[config.mk]
export PLATFORM = asap7
export DESIGN_NAME = if_prefetch_stage
export DESIGN_NICKNAME = d
export VERILOG_FILES = /design/src/rtl/arm_if_pkg.sv /design/src/rtl/if_instr_fifo.sv /design/src/rtl/if_prefetch_stage.sv
export SDC_FILE = /design/constraint.sdc
export NUM_CORES = 1
export LEC_CHECK = 0
export ABC_AREA = 1
export ABC_CLOCK_PERIOD_IN_PS = 795
export BUFFER_PORTS_ARGS = -buffer_cell BUFx3_ASAP7_75t_R
export CAP_MARGIN = 0
export CORE_MARGIN = 2.5
export CORE_UTILIZATION = 60
export CORNER = TC
export CTS_BUF_LIST = BUFx4_ASAP7_75t_R
export DETAILED_ROUTE_END_ITERATION = 10
export PLACE_DENSITY_LB_ADDON = 0.1
export RECOVER_POWER = 25
export SLEW_MARGIN = 30
export SYNTH_ARGS = -nofsm -noshare
export SYNTH_HDL_FRONTEND = slang
export SYNTH_SLANG_ARGS = --single-unit
export TNS_END_PERCENT = 20
[constraint.sdc]
# times in ps, capacitances in fF
create_clock -name clk -period 795 [get_ports clk]
set_clock_uncertainty 10 [all_clocks]
set_input_delay 159 -clock clk [delete_from_list [all_inputs] [get_ports clk]]
set_output_delay 159 -clock clk [all_outputs]
set_load 2 [all_outputs]
[src/rtl/arm_if_pkg.sv]
// Shared types and defaults for the ARM instruction-fetch prefetch stage.
package arm_if_pkg;

    typedef enum logic [1:0] {
        IDLE    = 2'd0,
        WAIT    = 2'd1,
        DISCARD = 2'd2
    } fetch_state_e;

    localparam logic [31:0] DEFAULT_RESET_PC = 32'h0000_0000;
    localparam logic [31:0] DEFAULT_PC_STEP  = 32'h0000_0004;

    // Queue entry layout for the default 32-bit address/instruction build.
    typedef struct packed {
        logic [31:0] pc;
        logic [31:0] instr;
    } q_entry_t;

endpackage

[src/rtl/if_instr_fifo.sv]
// Prefetch queue: circular buffer with a registered head entry; clear beats push.
module if_instr_fifo #(
    parameter int DEPTH = 4,
    parameter int WIDTH = 64
) (
    input  logic                   clk,
    input  logic                   rst,
    input  logic                   push,
    input  logic                   pop,
    input  logic                   clear,
    input  logic [WIDTH-1:0]       push_data,
    output logic [$clog2(DEPTH):0] count,
    output logic                   head_valid,
    output logic [WIDTH-1:0]       head_data
);
    localparam int AW = $clog2(DEPTH);
    localparam logic [AW:0]   CNT_ZERO = '0;
    localparam logic [AW:0]   CNT_ONE  = (AW+1)'(1);
    localparam logic [AW:0]   CNT_FULL = (AW+1)'(DEPTH);
    localparam logic [AW-1:0] PTR_ONE  = AW'(1);

    logic [WIDTH-1:0] mem [DEPTH];
    logic [AW-1:0]    rd_ptr;
    logic [AW-1:0]    wr_ptr;
    logic [AW-1:0]    rd_next;
    logic [AW:0]      cnt_stay;
    logic [AW:0]      cnt_next;
    logic [WIDTH-1:0] head_next;
    logic             do_pop;
    logic             do_push;

    assign do_pop  = pop && (count != CNT_ZERO);
    assign do_push = push && ((count != CNT_FULL) || do_pop);

    // Next pointer/count and the entry that becomes head after this edge.
    always_comb begin
        rd_next   = rd_ptr;
        cnt_stay  = count;
        cnt_next  = count;
        head_next = head_data;
        if (do_pop) begin
            rd_next  = rd_ptr + PTR_ONE;
            cnt_stay = count - CNT_ONE;
        end else begin
            rd_next  = rd_ptr;
            cnt_stay = count;
        end
        if (do_push) begin
            cnt_next = cnt_stay + CNT_ONE;
        end else begin
            cnt_next = cnt_stay;
        end
        // An entry pushed into an otherwise-empty queue bypasses the array.
        if (cnt_stay == CNT_ZERO) begin
            head_next = push_data;
        end else begin
            head_next = mem[rd_next];
        end
    end

    // Storage array write port.
    always_ff @(posedge clk) begin
        if (do_push && !clear) begin
            mem[wr_ptr] <= push_data;
        end
    end

    // Pointers, occupancy and registered head; head data holds when empty.
    always_ff @(posedge clk or posedge rst) begin
        if (rst) begin
            rd_ptr     <= '0;
            wr_ptr     <= '0;
            count      <= '0;
            head_valid <= 1'b0;
            head_data  <= '0;
        end else if (clear) begin
            rd_ptr     <= '0;
            wr_ptr     <= '0;
            count      <= '0;
            head_valid <= 1'b0;
        end else begin
            rd_ptr     <= rd_next;
            count      <= cnt_next;
            head_valid <= (cnt_next != CNT_ZERO);
            if (do_push) begin
                wr_ptr <= wr_ptr + PTR_ONE;
            end
            if (cnt_next != CNT_ZERO) begin
                head_data <= head_next;
            end
        end
    end

endmodule

[src/rtl/if_prefetch_stage.sv]
// Instruction-fetch stage: PC generator, single-outstanding imem handshake, prefetch queue.
// Optional performance counters are built when IF_PERF_COUNT_EN is defined.
module if_prefetch_stage
    import arm_if_pkg::*;
#(
    parameter int                ADDR_W   = 32,
    parameter int                INSTR_W  = 32,
    parameter int                DEPTH    = 4,
    parameter logic [ADDR_W-1:0] PC_STEP  = ADDR_W'(DEFAULT_PC_STEP),
    parameter logic [ADDR_W-1:0] RESET_PC = ADDR_W'(DEFAULT_RESET_PC)
) (
    input  logic               clk,
    input  logic               rst,
    input  logic               branch_taken,
    input  logic [ADDR_W-1:0]  branch_addr,
    output logic               imem_req,
    output logic [ADDR_W-1:0]  imem_addr,
    input  logic               imem_ack,
    input  logic [INSTR_W-1:0] imem_rdata,
    output logic               out_valid,
    input  logic               out_ready,
    output logic [ADDR_W-1:0]  out_pc,
    output logic [INSTR_W-1:0] out_instr,
    output logic [31:0]        perf_fetch_cnt,
    output logic [31:0]        perf_flush_cnt
);
    localparam int CW = $clog2(DEPTH) + 1;
    localparam logic [CW-1:0] CNT_ONE  = CW'(1);
    localparam logic [CW-1:0] CNT_FULL = CW'(DEPTH);

    fetch_state_e      state_r;
    logic [ADDR_W-1:0] fetch_pc_r;
    logic [ADDR_W-1:0] pc_inc;
    logic [CW-1:0]     q_count;
    logic [CW-1:0]     cnt_after;
    logic              push;
    logic              pop;
    logic              space;

    assign pc_inc = fetch_pc_r + PC_STEP;
    assign push   = (state_r == WAIT) && imem_ack && !branch_taken;
    assign pop    = out_valid && out_ready && !branch_taken;

    // Queue occupancy after this edge decides whether a new request may issue.
    always_comb begin
        cnt_after = q_count;
        if (push && !pop) begin
            cnt_after = q_count + CNT_ONE;
        end else if (pop && !push) begin
            cnt_after = q_count - CNT_ONE;
        end else begin
            cnt_after = q_count;
        end
    end

    assign space = (cnt_after < CNT_FULL);

    if_instr_fifo #(
        .DEPTH(DEPTH),
        .WIDTH(ADDR_W + INSTR_W)
    ) u_fifo (
        .clk       (clk),
        .rst       (rst),
        .push      (push),
        .pop       (pop),
        .clear     (branch_taken),
        .push_data ({pc_inc, imem_rdata}),
        .count     (q_count),
        .head_valid(out_valid),
        .head_data ({out_pc, out_instr})
    );

    // Fetch FSM; imem_req/imem_addr only move in IDLE or on an ack edge.
    always_ff @(posedge clk or posedge rst) begin
        if (rst) begin
            state_r    <= IDLE;
            fetch_pc_r <= RESET_PC;
            imem_req   <= 1'b0;
            imem_addr  <= RESET_PC;
        end else begin
            case (state_r)
                IDLE: begin
                    if (branch_taken) begin
                        fetch_pc_r <= branch_addr;
                        imem_addr  <= branch_addr;
                        imem_req   <= 1'b1;
                        state_r    <= WAIT;
                    end else if (space) begin
                        imem_addr <= fetch_pc_r;
                        imem_req  <= 1'b1;
                        state_r   <= WAIT;
                    end else begin
                        imem_req <= 1'b0;
                    end
                end
                WAIT: begin
                    if (branch_taken && imem_ack) begin
                        fetch_pc_r <= branch_addr;
                        imem_addr  <= branch_addr;
                        imem_req   <= 1'b0;
                        state_r    <= IDLE;
                    end else if (branch_taken) begin
                        fetch_pc_r <= branch_addr;
                        state_r    <= DISCARD;
                    end else if (imem_ack) begin
                        fetch_pc_r <= pc_inc;
                        imem_addr  <= pc_inc;
                        imem_req   <= space;
                        state_r    <= space ? WAIT : IDLE;
                    end
                end
                DISCARD: begin
                    // The stale response is dropped; the redirect target goes out next.
                    if (imem_ack) begin
                        if (branch_taken) begin
                            fetch_pc_r <= branch_addr;
                            imem_addr  <= branch_addr;
                        end else begin
                            imem_addr <= fetch_pc_r;
                        end
                        imem_req <= 1'b0;
                        state_r  <= IDLE;
                    end else if (branch_taken) begin
                        fetch_pc_r <= branch_addr;
                    end
                end
                default: begin
                    imem_req <= 1'b0;
                    state_r  <= IDLE;
                end
            endcase
        end
    end

`ifdef IF_PERF_COUNT_EN
    // Free-running event counters, wrapping at 2^32.
    always_ff @(posedge clk or posedge rst) begin
        if (rst) begin
            perf_fetch_cnt <= 32'd0;
            perf_flush_cnt <= 32'd0;
        end else begin
            if (push) begin
                perf_fetch_cnt <= perf_fetch_cnt + 32'd1;
            end
            if (branch_taken) begin
                perf_flush_cnt <= perf_flush_cnt + 32'd1;
            end
        end
    end
`else
    assign perf_fetch_cnt = 32'd0;
    assign perf_flush_cnt = 32'd0;
`endif

endmodule

==> impl_metrics.csv, run 1 <==
group,metric,value,unit
route,route.detailed.vias_per_inst,7.21,
placed_design,gp_routability_congestion,0.592,
worst_hold_path,hp-class,"reg2reg",
floorplan,placeableCoreArea,587,um2
pwr,netSwitchingFraction,39.2,%
layout,layout-area-overhead-vs-synth,8.26,%
floorplan,die_area,870,um2
route,drt_pre_antenna_iters,6,
timing,period_minus_slack,638,ps
floorplan,die_w,29.5,um
critical_path,regToRegStartpoint,"u_fifo.count[2]",
clocking,number_of_hold_buffers_added_after_cts,0,
pwr,share_of_total_power_in_the_clock_network,16.7,%
synthesis,synth.distinct_cells,40,
pwr,powerDensity,7670,nW/um2
route,ant_nets,0,
route,route.vias.total,24300,
route,drt_wl_cell,2.32,um
synthesis,synth.yosys.seq_area_share,35.4,%
pwr,power.ir.vdd_worst,0.00223,V
floorplan,initial_utilization,61.4,%
clocking,cts.sinks,395,
layout,layout.cells.most_common,"NOR2x1_ASAP7_75t_R",
timing,final-hold-violation-count,0,
floorplan,ioPinCount,231,
clocking,clk_latency,106,ps
critical_path,start_to_end_type_of_the_worst_setup_path,"in2reg",
timing,drv_slew,0,
timing,setup_failing_eps_final,0,
global_route,grt.total_usage,10.7,%
timing,final.setup.tns,0,ps
clocking,h-tree-depth,3,
clocking,post_cts.repair.setup_buffers,0,
global_route,first_global_vias,22700,
pwr,netSwitchingPower,1170,uW
flow_run,max_cap_violations,0,
synthesis,ys_warn_count,1,
timing,fmaxAchievable,1570,MHz
clocking,cts_tree,"done",
critical_path,endpoint_kind,"flip-flop",
timing,timing_worst_slew_pin_value,291,ps
timing,layout_worst_path_cycle_share,80.3,%
synthesis,syn_inst,2899,
critical_path,worstPathMaxFanout,36,
pwr,cellLeakagePower,0.307,uW
critical_path,reg2regPathDepth,11,
clocking,tritoncts.num_buffers,74,
route,wl,7.83,mm
floorplan,floorplan.die.height,29.5,um
pwr,power.share.combinational,47.1,%
clocking,cts_buffer_depth,3,
worst_hold_path,timing.hold.worst_path_depth,1,
route,first_iter_violations,575,
timing,grt_setup_unrepaired,"no",
pwr,seq_power_share,36.2,%
critical_path,r2r_slack,233,ps
route,post_route_drc_violation_count,0,
layout,nets,3210,
layout,antenna_cells,0,
layout,most-common-layout-cells,"NOR2x1_ASAP7_75t_R (447), INVx1_ASAP7_75t_R (422), AO21x1_ASAP7_75t_R (299)",
layout,final_core_utilization,66.4,%
timing,timing.slew.headroom,8.96,%
floorplan,placementRows,89,
placed_design,place.detailed.hpwl,5.18,mm
placed_design,io_buffers,166,
synthesis,ys_ff_latch,395,
critical_path,cp_data_arrival_time,723,ps
global_route,grt-ovfl-total,0,
synthesis,syn-cell-area,360,um2
layout,drive_gt1_share,16.3,%
critical_path,regToRegEndpoint,"u_fifo.head_data[40]",
outcome,status,"finished, final reports clean",
critical_path,worstSetupStartpointType,"input port",
clocking,clkTransAtPathRegs,17,ps
synthesis,synth_area_per_cell,0.124,um2
global_route,grt_max_degree,130,
worst_hold_path,whs_endpoint,"imem_addr[24]",
critical_path,worst-endpoint-required,879,ps
clocking,cts.repair.resized,0,
global_route,grt_first_pass_wirelength,12.1,mm
pwr,cellInternalPower,1820,uW
layout,filler_cell_count,3180,
worst_hold_path,holdCritStartpoint,"imem_addr[24]",
clocking,cts-root-buf,"BUFx4_ASAP7_75t_R",
[final cells by class]
class	count	area, um2	share of cell area, %
clock buffers	121	12.3	3.17
clock inverters	14	0.831	0.213
inverters	436	19.3	4.96
multi-input cells	1812	192	49.2
flip-flops and latches	395	127	32.7
well taps	178	5.19	1.33
tie cells	203	8.88	2.28
repair buffers	219	23.9	6.14
[critical path, stage by stage]
cell	delay, ps
BUFx2_ASAP7_75t_R	50
INVx1_ASAP7_75t_R	38
BUFx2_ASAP7_75t_R	74
NAND3x1_ASAP7_75t_R	66
NOR2x1_ASAP7_75t_R	49
OAI21x1_ASAP7_75t_R	25
NAND2x1_ASAP7_75t_R	23
AOI21x1_ASAP7_75t_R	19
AOI21x1_ASAP7_75t_R	15
BUFx6f_ASAP7_75t_R	34
BUFx24_ASAP7_75t_R	51
NAND2x1_ASAP7_75t_R	40
NAND2x2_ASAP7_75t_R	11
[routing by layer]
layer	GRT usage, %	wire (um)
M2	23.7	2820
M3	21.7	3820
M4	4.10	962
M5	2.38	235
M6	0	0
M7	0	0
[sequential cells by signal, indices dropped and copies added (netlist names)]
name	cells
u_fifo.mem	256
imem_req	1
u_fifo.wr_ptr	2
u_fifo.count	3
u_fifo.rd_ptr	2
u_fifo.head_data	64
state_r	2
imem_addr	32
fetch_pc_r	32
u_fifo.head_valid	1
[synth_stat cells]
cell type	n	area, um2
NOR2x1_ASAP7_75t_R	446	39.0
INVx1_ASAP7_75t_R	422	18.5
AO21x1_ASAP7_75t_R	299	26.2
AOI21x1_ASAP7_75t_R	259	30.2
DFFHQNx1_ASAP7_75t_R	256	74.6
NAND2x1_ASAP7_75t_R	249	21.8
NAND3x1_ASAP7_75t_R	205	32.9
BUFx2_ASAP7_75t_R	174	12.7
DFFASRHQNx1_ASAP7_75t_R	139	52.7
OAI21x1_ASAP7_75t_R	98	11.4
BUFx3_ASAP7_75t_R	49	4.29
AND2x2_ASAP7_75t_R	40	3.50
NAND2x2_ASAP7_75t_R	35	5.10
AND3x1_ASAP7_75t_R	34	2.97
OA21x2_ASAP7_75t_R	27	2.76
OA211x2_ASAP7_75t_R	25	2.92
OR3x1_ASAP7_75t_R	25	2.19
AOI22x1_ASAP7_75t_R	17	2.48
XOR2x2_ASAP7_75t_R	16	2.57
BUFx6f_ASAP7_75t_R	12	1.75
INVx2_ASAP7_75t_R	12	0.700
AOI221x1_ASAP7_75t_R	11	2.25
BUFx5_ASAP7_75t_R	11	1.28
BUFx4f_ASAP7_75t_R	6	0.700
NOR2x2_ASAP7_75t_R	6	0.875
NOR3x1_ASAP7_75t_R	5	0.802
AO32x1_ASAP7_75t_R	3	0.350
OR2x2_ASAP7_75t_R	3	0.262
AO221x1_ASAP7_75t_R	2	0.292
NAND3x2_ASAP7_75t_R	2	0.583
OA22x2_ASAP7_75t_R	2	0.292
AND4x1_ASAP7_75t_R	1	0.102
BUFx4_ASAP7_75t_R	1	0.102
BUFx8_ASAP7_75t_R	1	0.175
INVx3_ASAP7_75t_R	1	0.0729
INVx5_ASAP7_75t_R	1	0.102
NOR3x2_ASAP7_75t_R	1	0.292
TIEHIx1_ASAP7_75t_R	1	0.0437
TIELOx1_ASAP7_75t_R	1	0.0437
XNOR2x2_ASAP7_75t_R	1	0.160
[cells by family (layout without fill, tap and decap cells)]
logic type      after synthesis  count (layout)  synth area share, %
flops                       395             395                 35.4
xor+xnor                     17              17                0.757
buf+inv                     690             790                 11.2
compound gates              743             743                 22.0
other cells                   2             203               0.0243
simple gates               1052            1052                 30.7
[per-stage QoR]
step           area (um2)  std cells  power, uW  setup WS, ps  hold slack, ps
6_report              390       3378       2990           157            46.3
5_1_grt               390       3378       3100           155            48.1
4_1_cts               386       3366       2990           260            44.3
3_5_place_dp          373       3231       2510           182            46.9
3_3_place_gp          373       3231       2490           184            46.6
2_1_floorplan         369       3100       2260           250            44.8
[power by group through the flow]
stage	Clock, uW	Sequential, uW	Combinational, uW
4_1_cts	500	1080	1410
3_3_place_gp	0	1100	1390
6_report	498	1080	1410
2_1_floorplan	0	1080	1180
3_5_place_dp	0	1100	1400
5_1_grt	525	1090	1480
[worst max path at each step]
stage | slack [ps] | end | startpoint | depth (start not counted)
after floorplan | 250 | fetch_pc_r[0] | rst | 1
after global placement | 184 | u_fifo.head_data[6] | branch_taken | 12
after detailed placement | 182 | imem_addr[1] | branch_taken | 12
after CTS | 260 | u_fifo.head_data[8] | u_fifo.count[0] | 11
after global routing | 155 | u_fifo.head_data[38] | branch_taken | 13
final | 157 | u_fifo.head_data[38] | branch_taken | 13
(Power assumes the default switching activity.)
==> run 2: changes to the inputs <==
--- a/config.mk
+++ b/config.mk
@@ -6,7 +6,7 @@
 export NUM_CORES = 1
 export LEC_CHECK = 0
 export ABC_AREA = 1
-export ABC_CLOCK_PERIOD_IN_PS = 795
+export ABC_CLOCK_PERIOD_IN_PS = 590
 export BUFFER_PORTS_ARGS = -buffer_cell BUFx3_ASAP7_75t_R
 export CAP_MARGIN = 0
 export CORE_MARGIN = 2.5
==> constraint.sdc (replaced) <==
# times in ps, capacitances in fF
create_clock -name clk -period 590 [get_ports clk]
set_clock_uncertainty 10 [all_clocks]
set_input_delay 118 -clock clk [delete_from_list [all_inputs] [get_ports clk]]
set_output_delay 118 -clock clk [all_outputs]
set_load 2 [all_outputs]
==> run 2 against run 1 <==
The run now ends with max-slew violations unresolved. Core utilization down 0.48 points. Sequential power up 35%. Die area unchanged. Routed wire length up 1.2%. Largest cell class unchanged. Non-clock buffer count down 5. Count of clock-buffer cells in the layout down 12. Total power up 34%. Hold slack worse by 19 ps. Cell area down 0.73%. Highest routed layer unchanged.
==> impl_metrics.csv, run 2 (synthesized netlist as in run 1, its figures left out) <==
group,metric,value,unit
outcome,status,"finished, violations left",
outcome,failed_checks,"max-slew violations",
layout,drive_gt1_share,16.1,%
layout,nets,3205,
critical_path,worst-endpoint-required,674,ps
global_route,grt_max_degree,130,
layout,antenna_cells,0,
clocking,cts.repair.resized,0,
placed_design,gp_routability_congestion,0.580,
clocking,cts_buffer_depth,3,
layout,register_area,127,um2
pwr,cellLeakagePower,0.299,uW
critical_path,start_to_end_type_of_the_worst_setup_path,"reg2reg",
floorplan,placeableCoreArea,587,um2
flow_run,max_cap_violations,0,
clocking,h-tree-depth,3,
pwr,power.ir.vdd_worst,0.00336,V
worst_hold_path,hp-class,"in2reg",
clocking,tritoncts.num_buffers,74,
route,drt_pre_antenna_iters,6,
layout,final_cell_area,387,um2
timing,fmaxAchievable,1810,MHz
timing,finalHoldWorstSlack,26.9,ps
clocking,cts-root-buf,"BUFx4_ASAP7_75t_R",
timing,timing_worst_slew_pin_value,387,ps
clocking,post_cts.repair.setup_buffers,0,
layout,most-common-layout-cells,"NOR2x1_ASAP7_75t_R (447), INVx1_ASAP7_75t_R (426), AO21x1_ASAP7_75t_R (299)",
floorplan,die_area,870,um2
placed_design,post_dp_cell_area,374,um2
clocking,clkTransAtPathRegs,18,ps
route,post_route_drc_violation_count,0,
timing,final-hold-violation-count,0,
route,ant_nets,0,
route,wl,7.93,mm
route,route.vias.total,24600,
clocking,number_of_hold_buffers_added_after_cts,0,
timing,timing.slew.headroom,-20.9,%
pwr,powerDensity,10300,nW/um2
placed_design,io_buffers,166,
timing,final.setup.tns,0,ps
layout,layout.cells.most_common,"NOR2x1_ASAP7_75t_R",
global_route,grt_first_pass_wirelength,12.3,mm
route,m3RoutedLength,3.87,mm
floorplan,die_w,29.5,um
global_route,grt.total_usage,10.9,%
route,drt_wl_cell,2.35,um
critical_path,max_stage_delay,99,ps
floorplan,floorplan.die.height,29.5,um
layout,final_cell_count_no_fill,3373,
timing,period_minus_slack,553,ps
timing,setup_failing_eps_final,0,
critical_path,worstPathMaxFanout,74,
global_route,first_global_vias,22900,
critical_path,cp_data_arrival_time,638,ps
placed_design,place.detailed.hpwl,5.34,mm
critical_path,timing.critical_path.cells,"INVx2, NOR2x1, OAI21x1, BUFx24, BUFx24, NAND3x1, AOI21x1, NOR2x1, AOI21x1, NAND2x1, NAND2x2",
route,first_iter_violations,444,
critical_path,timing.critical_path.buf_inv,3,
layout,multi_input_comb_area,192,um2
layout,filler_cell_count,3249,
placed_design,placed_cells,3236,
critical_path,timing.critical_path.max_delay_family,"simple AND/OR/NAND/NOR gates",
route,highest_layer,"M5",
route,route.detailed.vias_per_inst,7.31,
floorplan,ioPinCount,231,
layout,regMostFlops,"u_fifo.mem",
route,m4_wl_post_dr,876,um
timing,grt_setup_unrepaired,"no",
layout,biggest_registers_after_layout,"u_fifo.mem x256, u_fifo.head_data x64",
timing,layout_worst_path_cycle_share,93.8,%
route,m2_length,2.91,mm
critical_path,worstSetupStartpointType,"flip-flop",
layout,largest_register_ffs,256,
floorplan,initial_utilization,61.4,%
clocking,cts_tree,"done",
global_route,grt-ovfl-total,0,
timing,drv_slew,115,
clocking,cts.sinks,395,
floorplan,placementRows,89,
critical_path,endpoint_kind,"flip-flop",
clocking,clk_latency,106,ps
layout,layout-area-overhead-vs-synth,7.47,%
critical_path,worst_path_slowest_cell,"DFFASRHQNx1_ASAP7_75t_R",
run 2: changes by cell type in the layout (fill, tap and decap cells not counted), moves of 4 or more:
cell	delta
BUFx6f_ASAP7_75t_R	+8
INVx1_ASAP7_75t_R	+4
BUFx3_ASAP7_75t_R	-5
BUFx24_ASAP7_75t_R	-5
INVx2_ASAP7_75t_R	+7
BUFx4_ASAP7_75t_R	-12
run 2: per-stage QoR:
step	total power (uW)	setup slack, ps	utilization (%)
2_1_floorplan	3050	86.4	-
3_3_place_gp	3350	92.0	63.8
3_5_place_dp	3380	81.5	63.8
4_1_cts	4010	130	66.0
5_1_grt	4140	22.3	66.0
6_report	3990	36.6	66.0
run 2: path summary, 6_finish.rpt:
kind | startpoint | endpoint | slack [ps] | cells past startpoint
setup / recovery | u_fifo.count[2] | u_fifo.head_data[26] | 37 | 11
hold / removal | branch_addr[1] | fetch_pc_r[1] | 27 | 2
setup reg to reg | u_fifo.count[2] | u_fifo.head_data[26] | 37 | 11
hold reg to reg | imem_addr[24] | imem_addr[24] | 48 | 1
max in group asynchronous | rst | fetch_pc_r[3] | 90 | 4
min in group asynchronous | rst | u_fifo.head_data[18] | 103 | 2
run 2: power by group:
part           internal [uW]  switching (uW)  total (uW)  leakage [uW]
clock network            336             308         644        0.0142
logic                    802            1090        1890         0.204
registers               1270             187        1460        0.0806
run 2: per-layer routing:
layer,track usage [%],vias up
M1,-,9423
M2,24.3,13500
M3,22.3,1477
M4,3.75,256
M5,2.44,0
M6,0,0
M7,0,-
run 2: final cells by class:
class	count	area share (%)
multi-input combinational	1812	49.7
inverter	436	5.01
clock buffer	109	2.88
tap	178	1.34
sequential	395	32.9
clock inverter	26	0.377
timing repair buffer	214	5.53
tie	203	2.30
==> run 3: changes to the inputs <==
--- a/config.mk
+++ b/config.mk
@@ -12,7 +12,6 @@
 export CORE_MARGIN = 2.5
 export CORE_UTILIZATION = 60
 export CORNER = TC
-export CTS_BUF_LIST = BUFx4_ASAP7_75t_R
 export DETAILED_ROUTE_END_ITERATION = 10
 export PLACE_DENSITY_LB_ADDON = 0.1
 export RECOVER_POWER = 25
==> run 3 against run 2 <==
The run still ends with max-slew violations unresolved. Register-to-register slack better by 6 ps. Non-clock buffer count unchanged. Core utilization down 0.42 points. Sequential cell count unchanged.
==> impl_metrics.csv, run 3 (synthesized netlist as in run 1, its figures left out) <==
group,metric,value,unit
outcome,status,"finished, violations left",
outcome,failed_checks,"max-slew violations",
global_route,grt_use_m3,22.2,%
global_route,gr-usage-m2,24.3,%
clocking,tritoncts.num_buffers,23,
global_route,grt.total_usage,10.6,%
route,first_iter_violations,415,
floorplan,floorplan.die.height,29.5,um
worst_hold_path,holdCritStartpoint,"branch_addr[6]",
worst_hold_path,hp-class,"in2reg",
critical_path,worstSetupStartpointType,"flip-flop",
timing,timing_worst_slew_pin_value,390,ps
timing,drv_slew,41,
pwr,powerDensity,10400,nW/um2
layout,most-common-layout-cells,"NOR2x1_ASAP7_75t_R (447), INVx1_ASAP7_75t_R (422), AO21x1_ASAP7_75t_R (299)",
global_route,grt_first_pass_wirelength,12.1,mm
pwr,total_power,3980,uW
layout,antenna_cells,0,
route,drt_pre_antenna_iters,4,
floorplan,die_w,29.5,um
floorplan,initial_utilization,61.4,%
clocking,cts.repair.resized,0,
timing,grt_setup_unrepaired,"no",
timing,period_minus_slack,547,ps
timing,final.setup.tns,0,ps
route,m2_length,2.94,mm
layout,layout-area-overhead-vs-synth,6.80,%
layout,layout.cells.most_common,"NOR2x1_ASAP7_75t_R",
global_route,first_global_vias,22300,
critical_path,timing.critical_path.max_delay_family,"buffers and inverters",
route,route.vias.total,24200,
placed_design,gp_routability_congestion,0.580,
route,m4_wl_post_dr,793,um
layout,final_cell_count_no_fill,3280,
timing,fmaxAchievable,1830,MHz
critical_path,worst_path_slowest_cell,"DFFASRHQNx1_ASAP7_75t_R",
layout,drive_gt1_share,13.7,%
critical_path,start_to_end_type_of_the_worst_setup_path,"reg2reg",
critical_path,timing.critical_path.cells,"INVx1, NOR2x1, OAI21x1, BUFx24, BUFx24, NAND3x1, AOI21x1, NOR2x1, AOI21x1, NAND2x1, NAND2x2",
global_route,globalRoute.busiestLayer,"M2",
global_route,global_route.usage.m4,3.04,%
route,post_route_drc_violation_count,0,
clocking,clk_latency,98,ps
critical_path,worst-endpoint-required,663,ps
layout,final_core_utilization,65.5,%
floorplan,placementRows,89,
floorplan,die_area,870,um2
critical_path,critPathLaunch,"u_fifo.count[2]",
clocking,h-tree-depth,1,
clocking,number_of_hold_buffers_added_after_cts,0,
route,m3RoutedLength,3.87,mm
route,ant_nets,0,
critical_path,cp_data_arrival_time,620,ps
timing,final-hold-violation-count,0,
layout,largest_register_ffs,256,
pwr,cellLeakagePower,0.300,uW
clocking,cts-root-buf,"BUFx8_ASAP7_75t_R",
critical_path,max_stage_delay,97,ps
placed_design,post_dp_cell_area,374,um2
floorplan,placeableCoreArea,587,um2
timing,timing.slew.headroom,-21.9,%
route,route.detailed.vias_per_inst,7.39,
placed_design,placed_cells,3236,
placed_design,io_buffers,166,
placed_design,place.detailed.hpwl,5.34,mm
critical_path,timing.critical_path.buf_inv,3,
clocking,cts_tree,"done",
route,drt_wl_cell,2.38,um
critical_path,regToRegStartpoint,"u_fifo.count[2]",
layout,regMostFlops,"u_fifo.mem",
timing,layout_worst_path_cycle_share,92.7,%
critical_path,worstPathMaxFanout,68,
route,wl,7.82,mm
pwr,power.ir.vdd_worst,0.00367,V
clocking,cts_buffer_depth,3,
timing,setup_failing_eps_final,0,
layout,nets,3154,
critical_path,endpoint_kind,"flip-flop",
floorplan,ioPinCount,231,
clocking,post_cts.repair.setup_buffers,0,
global_route,grt_max_degree,130,
global_route,grt-ovfl-total,0,
layout,final_cell_area,384,um2
flow_run,max_cap_violations,0,
clocking,cts.sinks,395,
clocking,clkTransAtPathRegs,22,ps
layout,biggest_registers_after_layout,"u_fifo.mem x256, u_fifo.head_data x64",
==> run 3: routing by layer <==
layer,vias up,share of wire (%)
M1,9279,-
M2,13500,38
M3,1323,49
M4,177,10
M5,3,2.8
M6,0,0.026
M7,-,0
==> run 3: layout make-up <==
type / instances / area, um2
Multi-Input combinational cell: 1812 / 192
Inverter: 436 / 19.4
Clock buffer: 31 / 9.19
Fill cell: 3181 / 202
Tap cell: 178 / 5.19
Clock inverter: 11 / 0.991
Sequential cell: 395 / 127
Tie cell: 203 / 8.88
Timing Repair Buffer: 214 / 21.4
==> run 3: worst register-to-register path: cells and delay by family, from the launching register on <==
| kind | cells | stage delay, ps |
|---|---|---|
| DFF | 1 | 97 |
| buffers and inverters | 3 | 159 |
| and+or+nand+nor | 5 | 201 |
| AOI/OAI and AO/OA | 3 | 66 |
==> run 3: stage by stage <==
step,hold slack (ps),setup WS (ps)
floorplan,44.8,86.4
global placement,46.8,92.0
detailed placement,47.6,81.5
CTS,25.3,127
global route,28.3,35.2
finish,32.9,42.9
==> run 3: power by group <==
part | internal [uW] | total (uW) | switching, uW | leakage, uW
Clock | 341 | 636 | 295 | 0.0156
Combinational | 802 | 1890 | 1090 | 0.204
Sequential | 1270 | 1460 | 188 | 0.0806
==> run 3: worst paths after layout <==
kind	end	cells after the start	slack (ps)
setup reg to reg	u_fifo.head_data[26]	11	43
max in group asynchronous	fetch_pc_r[11]	4	78
hold / removal	imem_addr[6]	3	33
min in group asynchronous	u_fifo.head_data[20]	2	112
hold reg to reg	imem_addr[24]	1	48
setup / recovery	u_fifo.head_data[26]	11	43
